### src/rtl/aes_pkg.sv
// Shared definitions for the AES core arbiter: core mode encodings and the
// sequencer state type.
package aes_pkg;

    localparam logic [1:0] AES_IDLE = 2'b00;
    localparam logic [1:0] AES_ENC  = 2'b10;
    localparam logic [1:0] AES_DEC  = 2'b11;

    typedef enum logic [2:0] {
        IDLE,
        GRANT,
        ISSUE,
        WAIT_START,
        WAIT_BUSY,
        DONE,
        ERR
    } arb_state_t;

    function automatic logic mode_legal(input logic [1:0] mode);
        return (mode == AES_ENC) || (mode == AES_DEC);
    endfunction

endpackage

### src/rtl/flex_counter.sv
// Clearable up-counter that wraps to 1 after rollover_val and raises a
// registered flag while the count sits at rollover_val.
module flex_counter #(
    parameter int NUM_CNT_BITS = 4
) (
    input  logic                    clk,
    input  logic                    n_rst,
    input  logic                    clear,
    input  logic                    count_enable,
    input  logic [NUM_CNT_BITS-1:0] rollover_val,
    output logic [NUM_CNT_BITS-1:0] count_out,
    output logic                    rollover_flag
);

    logic [NUM_CNT_BITS-1:0] count_nxt;
    logic                    flag_nxt;

    always_comb begin
        count_nxt = count_out;
        if (clear)
            count_nxt = '0;
        else if (count_enable)
            count_nxt = (count_out == rollover_val) ? NUM_CNT_BITS'(1)
                                                    : count_out + NUM_CNT_BITS'(1);
        flag_nxt = !clear && (count_nxt == rollover_val);
    end

    always_ff @(posedge clk or negedge n_rst) begin
        if (!n_rst) begin
            count_out     <= '0;
            rollover_flag <= 1'b0;
        end else begin
            count_out     <= count_nxt;
            rollover_flag <= flag_nxt;
        end
    end

endmodule

### src/rtl/aes_arbiter.sv
// Round-robin owner of the shared AES core: grants a requester for a whole
// burst, issues each block, waits out aes_busy and guards it with a watchdog.
module aes_arbiter
    import aes_pkg::*;
#(
    parameter int TIMEOUT_CYCLES = 64,
    parameter int CNT_BITS       = 7
) (
    input  logic         clk,
    input  logic         n_rst,
    input  logic [1:0]   req_valid,
    input  logic [1:0]   req_last,
    input  logic [1:0]   req_mode0,
    input  logic [1:0]   req_mode1,
    input  logic [127:0] req_data0,
    input  logic [127:0] req_data1,
    output logic [1:0]   grant,
    output logic [1:0]   req_ack,
    output logic [1:0]   req_done,
    output logic [1:0]   aes_mode,
    output logic [127:0] aes_data,
    output logic         data_valid,
    input  logic         aes_busy,
    output logic         error
);

    localparam logic [CNT_BITS-1:0] WD_LIMIT = CNT_BITS'(TIMEOUT_CYCLES);

    arb_state_t          state, state_nxt;
    logic                owner, owner_nxt;
    logic                last_owner, last_r;
    logic [1:0]          mode_r, mode_nxt;
    logic [CNT_BITS-1:0] wd_count;
    logic                wd_flag, wd_expired;
    logic [1:0]          grant_nxt, aes_mode_nxt, ack_nxt, done_nxt;
    logic                dv_nxt;

    flex_counter #(.NUM_CNT_BITS(CNT_BITS)) u_watchdog (
        .clk          (clk),
        .n_rst        (n_rst),
        .clear        (state == WAIT_START),
        .count_enable (state == WAIT_BUSY),
        .rollover_val (WD_LIMIT),
        .count_out    (wd_count),
        .rollover_flag(wd_flag)
    );

    assign wd_expired = wd_flag && (wd_count == WD_LIMIT);

    always_comb begin
        state_nxt = state;
        owner_nxt = owner;
        mode_nxt  = mode_r;
        case (state)
            IDLE: if (|req_valid) begin
                // On a tie the requester that was not served last wins.
                owner_nxt = (req_valid == 2'b11) ? ~last_owner : req_valid[1];
                mode_nxt  = owner_nxt ? req_mode1 : req_mode0;
                state_nxt = GRANT;
            end
            GRANT: begin
                if (!mode_legal(mode_r))
                    state_nxt = ERR;
                else if (req_valid[owner])
                    state_nxt = ISSUE;
            end
            ISSUE:      state_nxt = WAIT_START;
            WAIT_START: state_nxt = WAIT_BUSY;
            WAIT_BUSY: begin
                if (wd_expired)
                    state_nxt = ERR;
                else if (!aes_busy)
                    state_nxt = DONE;
            end
            DONE:    state_nxt = last_r ? IDLE : GRANT;
            ERR:     if (req_valid == 2'b00) state_nxt = IDLE;
            default: state_nxt = IDLE;
        endcase
    end

    // Outputs are decoded from the next state so they register in step with it.
    always_comb begin
        grant_nxt    = 2'b00;
        aes_mode_nxt = AES_IDLE;
        if (state_nxt != IDLE && state_nxt != ERR) begin
            grant_nxt    = {owner_nxt, ~owner_nxt};
            aes_mode_nxt = mode_nxt;
        end
    end

    always_comb begin
        dv_nxt   = (state_nxt == ISSUE);
        ack_nxt  = (state_nxt == ISSUE) ? {owner_nxt, ~owner_nxt} : 2'b00;
        done_nxt = (state_nxt == DONE)  ? {owner_nxt, ~owner_nxt} : 2'b00;
    end

    always_ff @(posedge clk or negedge n_rst) begin
        if (!n_rst) begin
            state      <= IDLE;
            owner      <= 1'b0;
            mode_r     <= AES_IDLE;
            last_r     <= 1'b0;
            last_owner <= 1'b1;
            grant      <= 2'b00;
            aes_mode   <= AES_IDLE;
            req_ack    <= 2'b00;
            req_done   <= 2'b00;
            data_valid <= 1'b0;
            aes_data   <= '0;
            error      <= 1'b0;
        end else begin
            state      <= state_nxt;
            owner      <= owner_nxt;
            mode_r     <= mode_nxt;
            grant      <= grant_nxt;
            aes_mode   <= aes_mode_nxt;
            req_ack    <= ack_nxt;
            req_done   <= done_nxt;
            data_valid <= dv_nxt;
            if (state_nxt == ISSUE) begin
                aes_data <= owner_nxt ? req_data1 : req_data0;
                last_r   <= req_last[owner_nxt];
            end
            if (state == DONE && last_r)
                last_owner <= owner;
            if (state_nxt == ERR)
                error <= 1'b1;
        end
    end

endmodule

### config.mk
export PLATFORM = asap7
export DESIGN_NAME = aes_arbiter
export DESIGN_NICKNAME = d
export VERILOG_FILES = /design/src/rtl/aes_pkg.sv /design/src/rtl/flex_counter.sv /design/src/rtl/aes_arbiter.sv
export SDC_FILE = /design/constraint.sdc
export NUM_CORES = 1
export LEC_CHECK = 0
export BUFFER_PORTS_ARGS = -buffer_cell BUFx4_ASAP7_75t_R
export CAP_MARGIN = 15
export CORE_UTILIZATION = 51
export CORNER = BC
export DETAILED_ROUTE_END_ITERATION = 8
export GPL_TIMING_DRIVEN = 0
export HOLD_SLACK_MARGIN = 10.0
export PLACE_DENSITY = 0.83
export SLEW_MARGIN = 10
export SYNTH_ARGS = -nofsm -noshare
export SYNTH_HDL_FRONTEND = slang
export SYNTH_SLANG_ARGS = --single-unit
### constraint.sdc
# times in ps, capacitances in fF
create_clock -name clk -period 280 [get_ports clk]
set_input_delay 14 -clock clk [delete_from_list [all_inputs] [get_ports clk]]
set_output_delay 14 -clock clk [all_outputs]
set_load 0.5 [all_outputs]
==> metrics.md, run 1 <==
| Metric | Value |
|---|---|
| Status | finished with violations |
| Failing checks | negative setup slack |
| Post-synth top area share | 45.0% |
| Layout Area Growth over Synthesis | 74.0% |
| Share of layout cells above drive strength 1 | 51.3% |
| Min Hold Slack | 11.8 ps |
| Post-Synthesis Cells | 978 |
| First-pass GRT wire length | 6700 µm |
| Setup Viol. Count Final | 19 |
| Syn Area/Cell | 0.133 µm² |
| Total grt overflow | 0 |
| Final nets | 2362 |
| DIE AREA | 322 µm² |
| Final hold violations | 0 |
| Synth top area cells | DFFASRHQNx1, NAND2x1, AOI21x1 |
| I/O Pins | 405 |
| TritonCTS clock tree | done |
| Core Util, Final | 90.8% |
| Commonest cells post-synth | NAND2x1, DFFASRHQNx1, INVx1 |
| Initial drt markers | 424 |
| Largest net degree at the start of global routing | 66 |
| CTS Root Buffer Type | BUFx4 |
| Initial DRT Pass Iterations | 4 |
| Dpl cells | 1653 |
| Netlist cell types | 26 |
| Worst skew pair latency | 65 ps |
| Worst path most repeated cell | AND4x1 |
| Routed Antenna Nets | 0 |
| H-tree levels | 4 |
| Fillers | 755 |
| Number of global-route vias before repair | 12600 |
| Die X | 18.0 µm |
| CP cell instances | BUFx3, INVx1, AND4x1, AND4x1, OA21x2, BUFx2, BUFx2, AND4x1, AOI21x1 |
| Core box area | 249 µm² |
| Num CTS Buffers | 17 |
| Static leakage | 133 nW |
| GPL Wtd Cong | 0.571 |
| Hold Path Class | in -> reg |
| Post-synth ARST share | 100% |
| Crit path arrival time | 339 ps |
| Final wirelength | 5390 µm |
| Row count | 58 |
| DRC errors left | 0 |
| Warnings from Yosys | 1 |
| Crit-path max FO | 10 |
| Clock sinks | 154 |
| Dpl hpwl | 3030 µm |
| IO Port Bufs | 404 |
| Most common cell in the synthesized netlist | NAND2x1 |
| Setup crit start kind | register |
| Slew headroom | 49.5% |
| Mapped cell area | 130 µm² |
| Total GRT Usage | 16.4% |
| Crit Path Category | reg -> reg |
| Layout Cells excl Fill | 2222 |
| Peak supply drop | 12.9 mV |
| RSZ-0062 raised after global routing | yes |
| Starting Density | 52.2% |
| Placed cell areas | 182 µm² |
| Routed len/inst | 2.43 µm |
| CTS clk-pin slew, worst paths | 14 ps |
| Yosys reg bits | 154 |
| Clock Tree Buf Depth | 2 |
| CP required | 334 ps |
| Final Max Slew Viols | 0 |
| Fin crit period | 285 ps |
| CP max stage delay | 40 ps |
| Fmax | 3510 MHz |
| Final period util | 102% |
| Die Ht | 18.0 µm |
| Final worst slack | -4.52 ps |
| Setup TNS | -29.6 ps |
| Worst Setup End Kind | register |
| ANT cells | 0 |
| Via density | 6.81 |
| Sequential area share after synthesis | 45.0% |
| Slowest-stage cell, CP | DFFASRHQNx1 |
| Cell area after layout | 226 µm² |
| Via count | 15100 |
| Pin slew with the least headroom to its limit | 162 ps |
| MaxCap Viol Count | 0 |
| Clk_skew | 6.39 ps |
| Synth area leader | DFFASRHQNx1 |
| Ys flop type | DFFASRHQNx1 |
| P per Cell Area | 29800 nW/µm² |
## worst max-delay path: cells and delay by family (launching register included)
family	cells	cell delay [ps]
buf+inv	4	100
compound gates	2	36
flops	1	40
simple gates	3	90
## flip-flops by register name, summed over array words and instances (netlist names), 2 cells and up
signal	flops
grant	2
mode_r	2
aes_data	128
req_ack	2
aes_mode	2
req_done	2
state	3
u_watchdog.count_out	7
## final cells by class
type / instances / area (µm²) / area share [%]
Tie cell: 154 / 6.74 / 2.98
Multi-Input combinational cell: 596 / 59.0 / 26.2
Sequential cell: 154 / 58.4 / 25.9
Timing Repair Buffer: 945 / 81.3 / 36.0
Clock inverter: 10 / 0.860 / 0.381
Buffer: 73 / 5.57 / 2.47
Inverter: 154 / 6.77 / 3.00
Tap cell: 116 / 3.38 / 1.50
Clock buffer: 20 / 3.75 / 1.66
## stage by stage
step	worst slack, ps	total power [mW]
floorplan	40.3	4.20
global placement	6.25	5.36
detailed placement	4.06	5.39
CTS	4.60	6.42
global route	-6.08	6.85
finish	-4.52	6.72
## power by group
part	internal [mW]	total, mW	leakage, nW	switching [mW]
clock	0.392	0.737	4.16	0.346
sequential	1.44	1.76	18.8	0.320
combinational	1.92	4.22	110	2.30
total	3.75	6.72	133	2.97
## path summary, 6_finish.rpt
kind	cells after the start	end	from	slack [ps]
hold reg to reg	1	aes_data[115]$_DFFE_PN0P_	aes_data[115]$_DFFE_PN0P_	39
setup reg to reg	9	aes_data[47]$_DFFE_PN0P_	state[2]$_DFF_PN0_	-5
min in group asynchronous	6	aes_data[56]$_DFFE_PN0P_	n_rst	16
hold / removal	6	aes_data[95]$_DFFE_PN0P_	req_data1[95]	12
max in group asynchronous	7	last_owner$_DFFE_PN1P_	n_rst	176
setup / recovery	9	aes_data[47]$_DFFE_PN0P_	state[2]$_DFF_PN0_	-5
## kinds of logic (layout without fill, tap and decap cells)
| kind of cell | count (synthesis) | count (layout) | share of synthesized area (%) |
|---|---|---|---|
| AND/OR/NAND/NOR | 444 | 444 | 31.8 |
| buffers and inverters | 227 | 1202 | 9.47 |
| flip-flops | 154 | 154 | 45.0 |
| AO/OA/AOI/OAI | 149 | 149 | 13.3 |
| XOR/XNOR | 3 | 3 | 0.371 |
| other | 1 | 154 | 0.0337 |
## timing repair
action | CTS | global route
setup buffers | 1 | 5
pin swaps | 1 | 1
resized for setup | 0 | 4
endpoints found under the setup margin | 4 | 108
endpoints found under the hold margin | 185 | 97
hold buffers | 339 | 194
## per-layer routing
| layer | global-route usage [%] | wire (µm) | part of all wire, % |
|---|---|---|---|
| M7 | 0 | 0 | 0 |
| M6 | 0 | 2 | 0.037 |
| M5 | 5.07 | 310 | 5.8 |
| M4 | 8.18 | 865 | 16 |
| M3 | 33.8 | 2810 | 52 |
| M2 | 33.2 | 1400 | 26 |
## cell usage in the layout, fill, tap and decap left out, drive strengths merged
cell type  count
TIEHI        154
OAI21          1
AND4         136
AO21           4
XNOR2          2
AO211          1
INV          164
AND2          10
NAND2        268
AND3           7
OR4            5
OA21           7
OR3            6
OA211          4
AOI21        132
BUF         1038
AND5           2
OR2            3
XOR2           1
NOR2           5
NOR3           2
DFFASRHQN    154
(Power assumes the default switching activity.)
==> run 2: changes to the inputs <==
SYNTH_HIERARCHICAL = 1   (was not set)
SYNTH_MINIMUM_KEEP_SIZE = 0   (was not set)
==> run 2 against run 1 <==
Against the previous run:
- the run still ends with negative setup slack unresolved
- combinational power increased by 3%
- global-route usage decreased by 0.13 points
- power is 2.2% higher
- setup slack lost 0.25 ps
- largest power group unchanged
- critical path depth did not move
- non-clock buffer count rose by 13
- maximum frequency about the same
- area after synthesis grew 3.3%
- worst hold slack improved by 0.70 ps
==> metrics.md, run 2 <==
| Metric | Value |
|---|---|
| Cell-internal power | 3.88 mW (+3.5%) |
| Starting Density | 52.1% (-0.059 points) |
| Fin crit period | 285 ps (+0.252 ps) |
| P per Cell Area | 29600 nW/µm² (-0.56%) |
| Final nets | 2425 (+2.7%) |
| Switch share | 43.4% (-0.70 points) |
| Via count | 15600 (+3.4%) |
| Hold Path End | aes_data[88]$_DFFE_PN0P_ |
| Warnings from Yosys | 33 (+32) |
| Commonest non-fill, non-tap cell in the layout | BUFx2 |
| Synth top area cells | DFFASRHQNx1, NAND2x1, AOI21x1 |
| CP required | 327 ps (-7 ps) |
| Crit Path Category | reg -> reg |
| Clk_skew | 4.87 ps (-1.52 ps) |
| Fmax | 3510 MHz (about the same) |
| Setup crit start kind | register |
| CTS Root Buffer Type | BUFx4 |
| Worst path most repeated cell | BUFx2 |
| P_sw | 2.98 mW (+0.59%) |
| Core box area | 257 µm² (+3.5%) |
| MaxCap Viol Count | 0 (unchanged) |
| Clock power frac | 11.2% (+0.2 points) |
| Post-Synthesis Cells | 1016 (+3.9%) |
| Initial DRT Pass Iterations | 4 (unchanged) |
| FF-to-FF End | aes_data[57]$_DFFE_PN0P_ |
| Final Power | 6.87 mW (+2.2%) |
| Failing checks | negative setup slack |
| Mapped cell area | 134 µm² (+3.3%) |
| Pre-CTS WS | -0.228 ps (-4.29 ps) |
| Crit path arrival time | 332 ps (-7 ps) |
| Clock sinks | 154 (unchanged) |
| CP max stage delay | 43 ps (+3 ps) |
| Row count | 59 (+1.7%) |
| Slowest-stage cell, CP | DFFASRHQNx1 |
| Num CTS Buffers | 17 (unchanged) |
| Syn Area/Cell | 0.132 µm² (-0.53%) |
| Commonest cells post-synth | NAND2x1, INVx1, DFFASRHQNx1 |
| Dpl hpwl | 3050 µm (+0.84%) |
| DIE AREA | 332 µm² (+3.0%) |
| CP cell instances | BUFx2, AND3x1, OA211x2, AOI21x1, BUFx2, BUFx2, NAND2x1, AND4x1, AOI21x1 |
| Largest Register | aes_data |
| R2R setup slack | -5 ps (about the same) |
| Static leakage | 138 nW (+3.4%) |
| Most common cell in the synthesized netlist | NAND2x1 |
| Core Util, Final | 90.2% (-0.58 points) |
| Final Max Slew Viols | 0 (unchanged) |
| TritonCTS clock tree | done |
| Largest register FFs | 128 (unchanged) |
| Fillers | 807 (+6.9%) |
| Status | finished with violations |
| H-tree levels | 4 (unchanged) |
| Hold Path Class | in -> reg |
| Yosys reg bits | 154 (unchanged) |
| CTS clk-pin slew, worst paths | 15 ps (about the same) |
| Initial drt markers | 371 (-13%) |
| M2 Wirelength | 1430 µm (+2.3%) |
| Clock Tree Buf Depth | 2 (unchanged) |
| IO Port Bufs | 404 (unchanged) |
| Peak supply drop | 13.7 mV (+6.4%) |
| Die Ht | 18.2 µm (+1.5%) |
| Total grt overflow | 0 (unchanged) |
| Layout Area Growth over Synthesis | 73.1% |
| Final wirelength | 5580 µm (+3.5%) |
| Min-Delay Startpoint | req_data0[88] |
| FF-to-FF Start | state[2]$_DFF_PN0_ |
| ANT cells | 0 (unchanged) |
| Final worst slack | -4.77 ps (-0.252 ps) |
| Die X | 18.2 µm (+1.5%) |
| Post-synth top area share | 43.5% (-1.5 points) |
| Largest net degree at the start of global routing | 155 (+130%) |
| Area of the multi-input gates | 62.3 µm² (+5.5%) |
| Synth area leader | DFFASRHQNx1 |
| Post-synth ARST share | 100% (unchanged) |
| Ys flop type | DFFASRHQNx1 |
| Cell area after layout | 232 µm² (+2.8%) |
| Netlist cell types | 32 (+23%) |
| Reg power frac | 25.8% (-0.4 points) |
| DRC errors left | 0 (unchanged) |
| Largest regs | aes_data: 128 flops, u_watchdog/count_out: 7 flops, state: 3 flops |
| Share of layout cells above drive strength 1 | 51.0% (-0.27 points) |
| R2R cell count | 9 (unchanged) |
| Setup Viol. Count Final | 1 (-18) |
| Worst Setup End Kind | register |
| Register area | 58.4 µm² (unchanged) |
| Routed Antenna Nets | 0 (unchanged) |
| Via density | 6.83 (+0.38%) |
| First-pass GRT wire length | 6770 µm (+1.0%) |
| Total GRT Usage | 16.2% (-0.13 points) |
| Most frequent cells in the layout | BUFx2, BUFx4, NAND2x1 |
| Worst skew pair latency | 64 ps (about the same) |
| Combinational group share of total power | 63.0% (about the same) |
| M4 Routed Length | 965 µm (+12%) |
| Placed cell areas | 186 µm² (+2.4%) |
| Slew headroom | 65.8% (+16 points) |
| Final hold violations | 0 (unchanged) |
| I/O Pins | 405 (unchanged) |
| Crit-path max FO | 10 (unchanged) |
| Routed len/inst | 2.44 µm (+0.54%) |
| Hold path cells | 6 (unchanged) |
| Number of global-route vias before repair | 12900 (+2.7%) |
| Pin slew with the least headroom to its limit | 110 ps (-52.1 ps) |
| RSZ-0062 raised after global routing | yes |
| DR WL M3 | 2820 µm (+0.11%) |
| Final period util | 102% (about the same) |
| Setup TNS | -4.77 ps (+24.8 ps) |
| Sequential area share after synthesis | 43.5% (-1.5 points) |
| GPL Wtd Cong | 0.568 (-0.56%) |
## run 2: cell types whose count changed in the layout (fill, tap and decap cells not counted), sizes merged, moves of 5 or more
cell   delta
AND4      -5
OA211     +6
INV      +10
BUF      +14
TIELO    +15
AND3      +5
XNOR2    +12
## run 2: cell type report
class                           count  area share, %
Timing Repair Buffer              955           35.3
Multi-Input combinational cell    619           26.9
Sequential cell                   154           25.2
Tie cell                          171           3.22
Inverter                          164           3.10
Buffer                             76           2.76
Clock buffer                       21           1.73
Tap cell                          118           1.48
Clock inverter                     10          0.352
## run 2: cell families (layout without fill, tap and decap cells)
logic type             count (synthesis)  after routing  share of synthesized area, %
AND/OR/NAND/NOR                      444            444                          30.6
buffers and inverters                240           1226                          9.88
AO/OA/AOI/OAI                        160            160                          14.0
flip-flops                           154            154                          43.5
XOR/XNOR                              15             15                          1.82
other                                  3            171                        0.0979
## run 2: repair_timing
item	in CTS	in global routing
hold buffers	349	193
gates resized for setup	0	16
setup endpoints to repair	43	126
setup buffers	4	3
hold endpoints to repair	141	136
## run 2: worst max-delay path by stage
stage	start	end	depth (start not counted)
floorplan	u_watchdog/count_out[0]$_DFF_PN0_	aes_data[0]$_DFFE_PN0P_	10
finish	state[2]$_DFF_PN0_	aes_data[57]$_DFFE_PN0P_	9
global route	state[2]$_DFF_PN0_	aes_data[57]$_DFFE_PN0P_	9
CTS	state[2]$_DFF_PN0_	aes_data[66]$_DFFE_PN0P_	10
global placement	u_watchdog/count_out[0]$_DFF_PN0_	aes_data[12]$_DFFE_PN0P_	10
detailed placement	u_watchdog/count_out[0]$_DFF_PN0_	aes_data[12]$_DFFE_PN0P_	10
## run 2: per-layer routing
metal | vias up | global-route usage [%]
M1 | 5405 | -
M2 | 8003 | 33.1
M3 | 1849 | 33.5
M4 | 370 | 7.77
M5 | 6 | 5.46
M6 | 0 | 0
M7 | - | 0
## run 2: critical path, delay by kind of cell (launching register included)
kind,cells,cell delay (ps)
simple gates,3,53
compound gates,3,65
buf+inv,3,100
flops,1,43
## run 2: power groups by stage
stage                     clock, mW  combinational (mW)  sequential (mW)
final                         0.770                4.33             1.77
after global routing          0.789                4.44             1.78
after CTS                     0.759                4.05             1.74
after detailed placement          0                3.70             1.77
after global placement            0                3.67             1.76
after floorplan                   0                2.54             1.73
## run 2: per-stage QoR
step / instances / hold slack [ps]
floorplan: 1184 / -11.8
global placement: 1706 / 37.3
detailed placement: 1706 / 38.7
CTS: 2090 / -10.2
global route: 2288 / 12.2
finish: 2288 / 12.5
==> run 3: changes to the inputs <==
ABC_AREA = 1   (was not set)
CORE_UTILIZATION = 44   (was 51)
PLACE_DENSITY = 0.7   (was 0.83)
==> run 3 against run 2 <==
Against the previous run:
- the run now ends clean
- design area up 27%
- synthesized cell count grew 35%
- global-route usage is 3.1 points lower
- area after synthesis rose by 31%
- critical path type unchanged
==> metrics.md, run 3 <==
| Metric | Value |
|---|---|
| Largest Register | aes_data |
| R2R cell count | 14 (+5) |
| Row count | 73 (+24%) |
| IO Port Bufs | 404 (unchanged) |
| FF-to-FF End | u_watchdog/rollover_flag$_DFF_PN0_ |
| Worst path most repeated cell | NOR2x1 |
| Dpl hpwl | 3800 µm (+24%) |
| Combinational group share of total power | 73.9% (+11 points) |
| Layout Area Growth over Synthesis | 66.6% |
| CP max stage delay | 41 ps (-2 ps) |
| Clk_skew | 4.71 ps (-0.159 ps) |
| ANT cells | 0 (unchanged) |
| Final worst slack | 6.75 ps (+11.5 ps) |
| Number of global-route vias before repair | 15500 (+20%) |
| Setup crit start kind | register |
| GPL Wtd Cong | 0.571 (+0.53%) |
| Commonest non-fill, non-tap cell in the layout | BUFx2 |
| Largest net degree at the start of global routing | 62 (-60%) |
| Worst skew pair latency | 65 ps (about the same) |
| RSZ-0062 raised after global routing | yes |
| MaxCap Viol Count | 0 (unchanged) |
| Crit Path Category | reg -> reg |
| Cell area after layout | 294 µm² (+27%) |
| FF-to-FF Start | state[1]$_DFF_PN0_ |
| Via density | 6.25 (-8.6%) |
| Fin crit period | 273 ps (-11.5 ps) |
| Area of the multi-input gates | 95.6 µm² (+53%) |
| Initial DRT Pass Iterations | 4 (unchanged) |
| Largest register FFs | 128 (unchanged) |
| Peak supply drop | 11.3 mV (-18%) |
| Most frequent cells in the layout | BUFx2, BUFx4, OAI21x1 |
| Fmax | 3660 MHz (+4.2%) |
| Final wirelength | 6100 µm (+9.3%) |
| Status | finished, final reports clean |
| Synth area leader | DFFASRHQNx1 |
| Largest regs | aes_data: 128 flops, u_watchdog/count_out: 7 flops, state: 3 flops |
| Netlist cell types | 31 (-3.1%) |
| Setup TNS | 0 ps (+4.77 ps) |
| P per Cell Area | 29900 nW/µm² (+1.0%) |
| Most common cell in the synthesized netlist | OAI21x1 |
| Static leakage | 164 nW (+19%) |
| M2 Wirelength | 1840 µm (+28%) |
| Total grt overflow | 0 (unchanged) |
| Pre-CTS WS | 3.51 ps (+3.74 ps) |
| Post-synth top area share | 33.1% (-10 points) |
| Switch share | 49.5% (+6.1 points) |
| Total GRT Usage | 13.1% (-3.1 points) |
| Final period util | 97.6% (-4.1 points) |
| Slew headroom | 49.5% (-16 points) |
| Starting Density | 44.7% (-7.4 points) |
| Final Max Slew Viols | 0 (unchanged) |
| Hold Path Class | in -> reg |
| Synth top area cells | DFFASRHQNx1, OAI21x1, NAND3x1 |
| Crit path to | u_watchdog/rollover_flag$_DFF_PN0_ |
| Die Ht | 22.0 µm (+21%) |
| Commonest cells post-synth | OAI21x1, INVx1, NAND2x1 |
| Final nets | 3032 (+25%) |
| Setup Viol. Count Final | 0 (-1) |
| DRC errors left | 0 (unchanged) |
| Share of layout cells above drive strength 1 | 49.4% (-1.6 points) |
| Routed len/inst | 2.09 µm (-14%) |
| Crit-path max FO | 8 (-2) |
| DIE AREA | 484 µm² (+46%) |
| DR WL M3 | 3130 µm (+11%) |
| Worst Setup End Kind | register |
| Placed cell areas | 230 µm² (+24%) |
| CTS Root Buffer Type | BUFx4 |
| I/O Pins | 405 (unchanged) |
| CP required | 330 ps (+3 ps) |
| CTS clk-pin slew, worst paths | 13 ps (-2 ps) |
| Crit path arrival time | 324 ps (-9 ps) |
| Sequential area share after synthesis | 33.1% (-10 points) |
| Crit path from | state[1]$_DFF_PN0_ |
| H-tree levels | 4 (unchanged) |
| Register area | 58.4 µm² (unchanged) |
| Clock sinks | 154 (unchanged) |
| Final hold violations | 0 (unchanged) |
| Via count | 18300 (+17%) |
| Post-synth ARST share | 100% (unchanged) |
| Clock power frac | 9.9% (-1.3 points) |
| Initial drt markers | 283 (-24%) |
| Reg power frac | 16.2% (-9.6 points) |
| Yosys reg bits | 154 (unchanged) |
| Ys flop type | DFFASRHQNx1 |
| Syn Area/Cell | 0.128 µm² (-2.8%) |
| Cell-internal power | 4.43 mW (+14%) |
| Clock Tree Buf Depth | 2 (unchanged) |
| Pin slew with the least headroom to its limit | 162 ps (+52.2 ps) |
| Fillers | 1719 (+110%) |
| Min Hold Slack | 12.9 ps (+0.433 ps) |
| CP cell instances | BUFx4f, INVx3, NOR3x2, INVx3, NOR2x1, NAND2x1, NOR3x1, AOI21x1, NOR2x1, NOR2x2, NOR2x2, NOR2x1, NAND2x1, NOR2x1 |
| Slowest-stage cell, CP | DFFASRHQNx1 |
| P_sw | 4.35 mW (+46%) |
| First-pass GRT wire length | 8060 µm (+19%) |
| Core box area | 394 µm² (+53%) |
| R2R setup slack | 7 ps (+12 ps) |
| Post-Synthesis Cells | 1373 (+35%) |
| Die X | 22.0 µm (+21%) |
| TritonCTS clock tree | done |
| Mapped cell area | 176 µm² (+31%) |
| Routed Antenna Nets | 0 (unchanged) |
| M4 Routed Length | 871 µm (-9.7%) |
| Warnings from Yosys | 33 (unchanged) |
| Num CTS Buffers | 17 (unchanged) |
==> run 3: cell count changes after synthesis, sizes merged, moves of 11 or more <==
| cell | change |
|---|---|
| NAND2 | -100 |
| AND4 | -130 |
| NAND3 | +137 |
| INV | +146 |
| NOR2 | +45 |
| AND2 | -11 |
| AOI21 | -118 |
| BUF | +25 |
| OAI21 | +396 |
==> run 3: cells by family (layout without fill, tap and decap cells) <==
logic type             Yosys count  after routing  share of synthesized area, %
XOR/XNOR                        15             15                          1.39
flip-flops                     154            154                          33.1
AND/OR/NAND/NOR                365            365                          24.8
AO/OA/AOI/OAI                  425            425                          28.0
other                            3            177                        0.0745
buffers and inverters          411           1641                          12.5
==> run 3: worst min path at each step <==
stage	depth (start not counted)	endpoint	start	slack [ps]
CTS	5	aes_data[92]$_DFFE_PN0P_	req_data1[92]	-20
global route	7	aes_data[27]$_DFFE_PN0P_	req_data0[27]	11
detailed placement	1	aes_data[53]$_DFFE_PN0P_	n_rst	26
global placement	3	aes_data[47]$_DFFE_PN0P_	aes_data[47]$_DFFE_PN0P_	45
floorplan	0	last_owner$_DFFE_PN1P_	n_rst	-12
finish	7	aes_data[25]$_DFFE_PN0P_	req_data0[25]	13
==> run 3: final cells by class <==
| cell class | count | area share [%] |
|---|---|---|
| timing repair buffer | 1200 | 34.0 |
| clock buffer | 28 | 1.85 |
| buffer | 100 | 2.87 |
| tap | 146 | 1.45 |
| inverter | 310 | 4.67 |
| tie | 177 | 2.64 |
| clock inverter | 3 | 0.0795 |
| sequential | 154 | 19.9 |
| multi-input combinational | 805 | 32.6 |
==> run 3: worst max-delay path, delay by kind of cell (launching register included) <==
| kind | cells | cell delay, ps |
|---|---|---|
| AND/OR/NAND/NOR | 10 | 144 |
| AO/OA/AOI/OAI | 1 | 12 |
| flip-flops | 1 | 41 |
| buffers and inverters | 3 | 56 |
==> run 3: power groups by stage <==
stage	sequential, mW	clock, mW	combinational, mW
2_1_floorplan	1.43	0	4.24
3_3_place_gp	1.44	0	5.48
3_5_place_dp	1.44	0	5.51
4_1_cts	1.43	0.872	6.16
5_1_grt	1.44	0.898	6.72
6_report	1.42	0.865	6.49
==> run 3: per-layer routing <==
layer	GRT usage (%)	vias up	share of wire (%)
M7	0	-	0
M3	27.1	1458	51
M6	0	0	0.082
M2	27.4	9651	30
M5	3.70	4	4.2
M1	-	6888	-
M4	5.78	257	14
==> run 3: what timing repair did <==
action                     in CTS  in global routing
hold buffers                  428                361
setup endpoints to repair       0                 99
setup buffers                   0                  5
gates resized for setup         0                  9
hold endpoints to repair      232                122
==> run 3: stage by stage <==
step | power, mW | cells | util (%)
after CTS | 8.45 | 2558 | 67.7
after global placement | 6.92 | 2097 | 58.2
after detailed placement | 6.96 | 2099 | 58.4
after floorplan | 5.66 | 1547 | -
after global routing | 9.06 | 2923 | 74.6
final | 8.78 | 2923 | 74.6
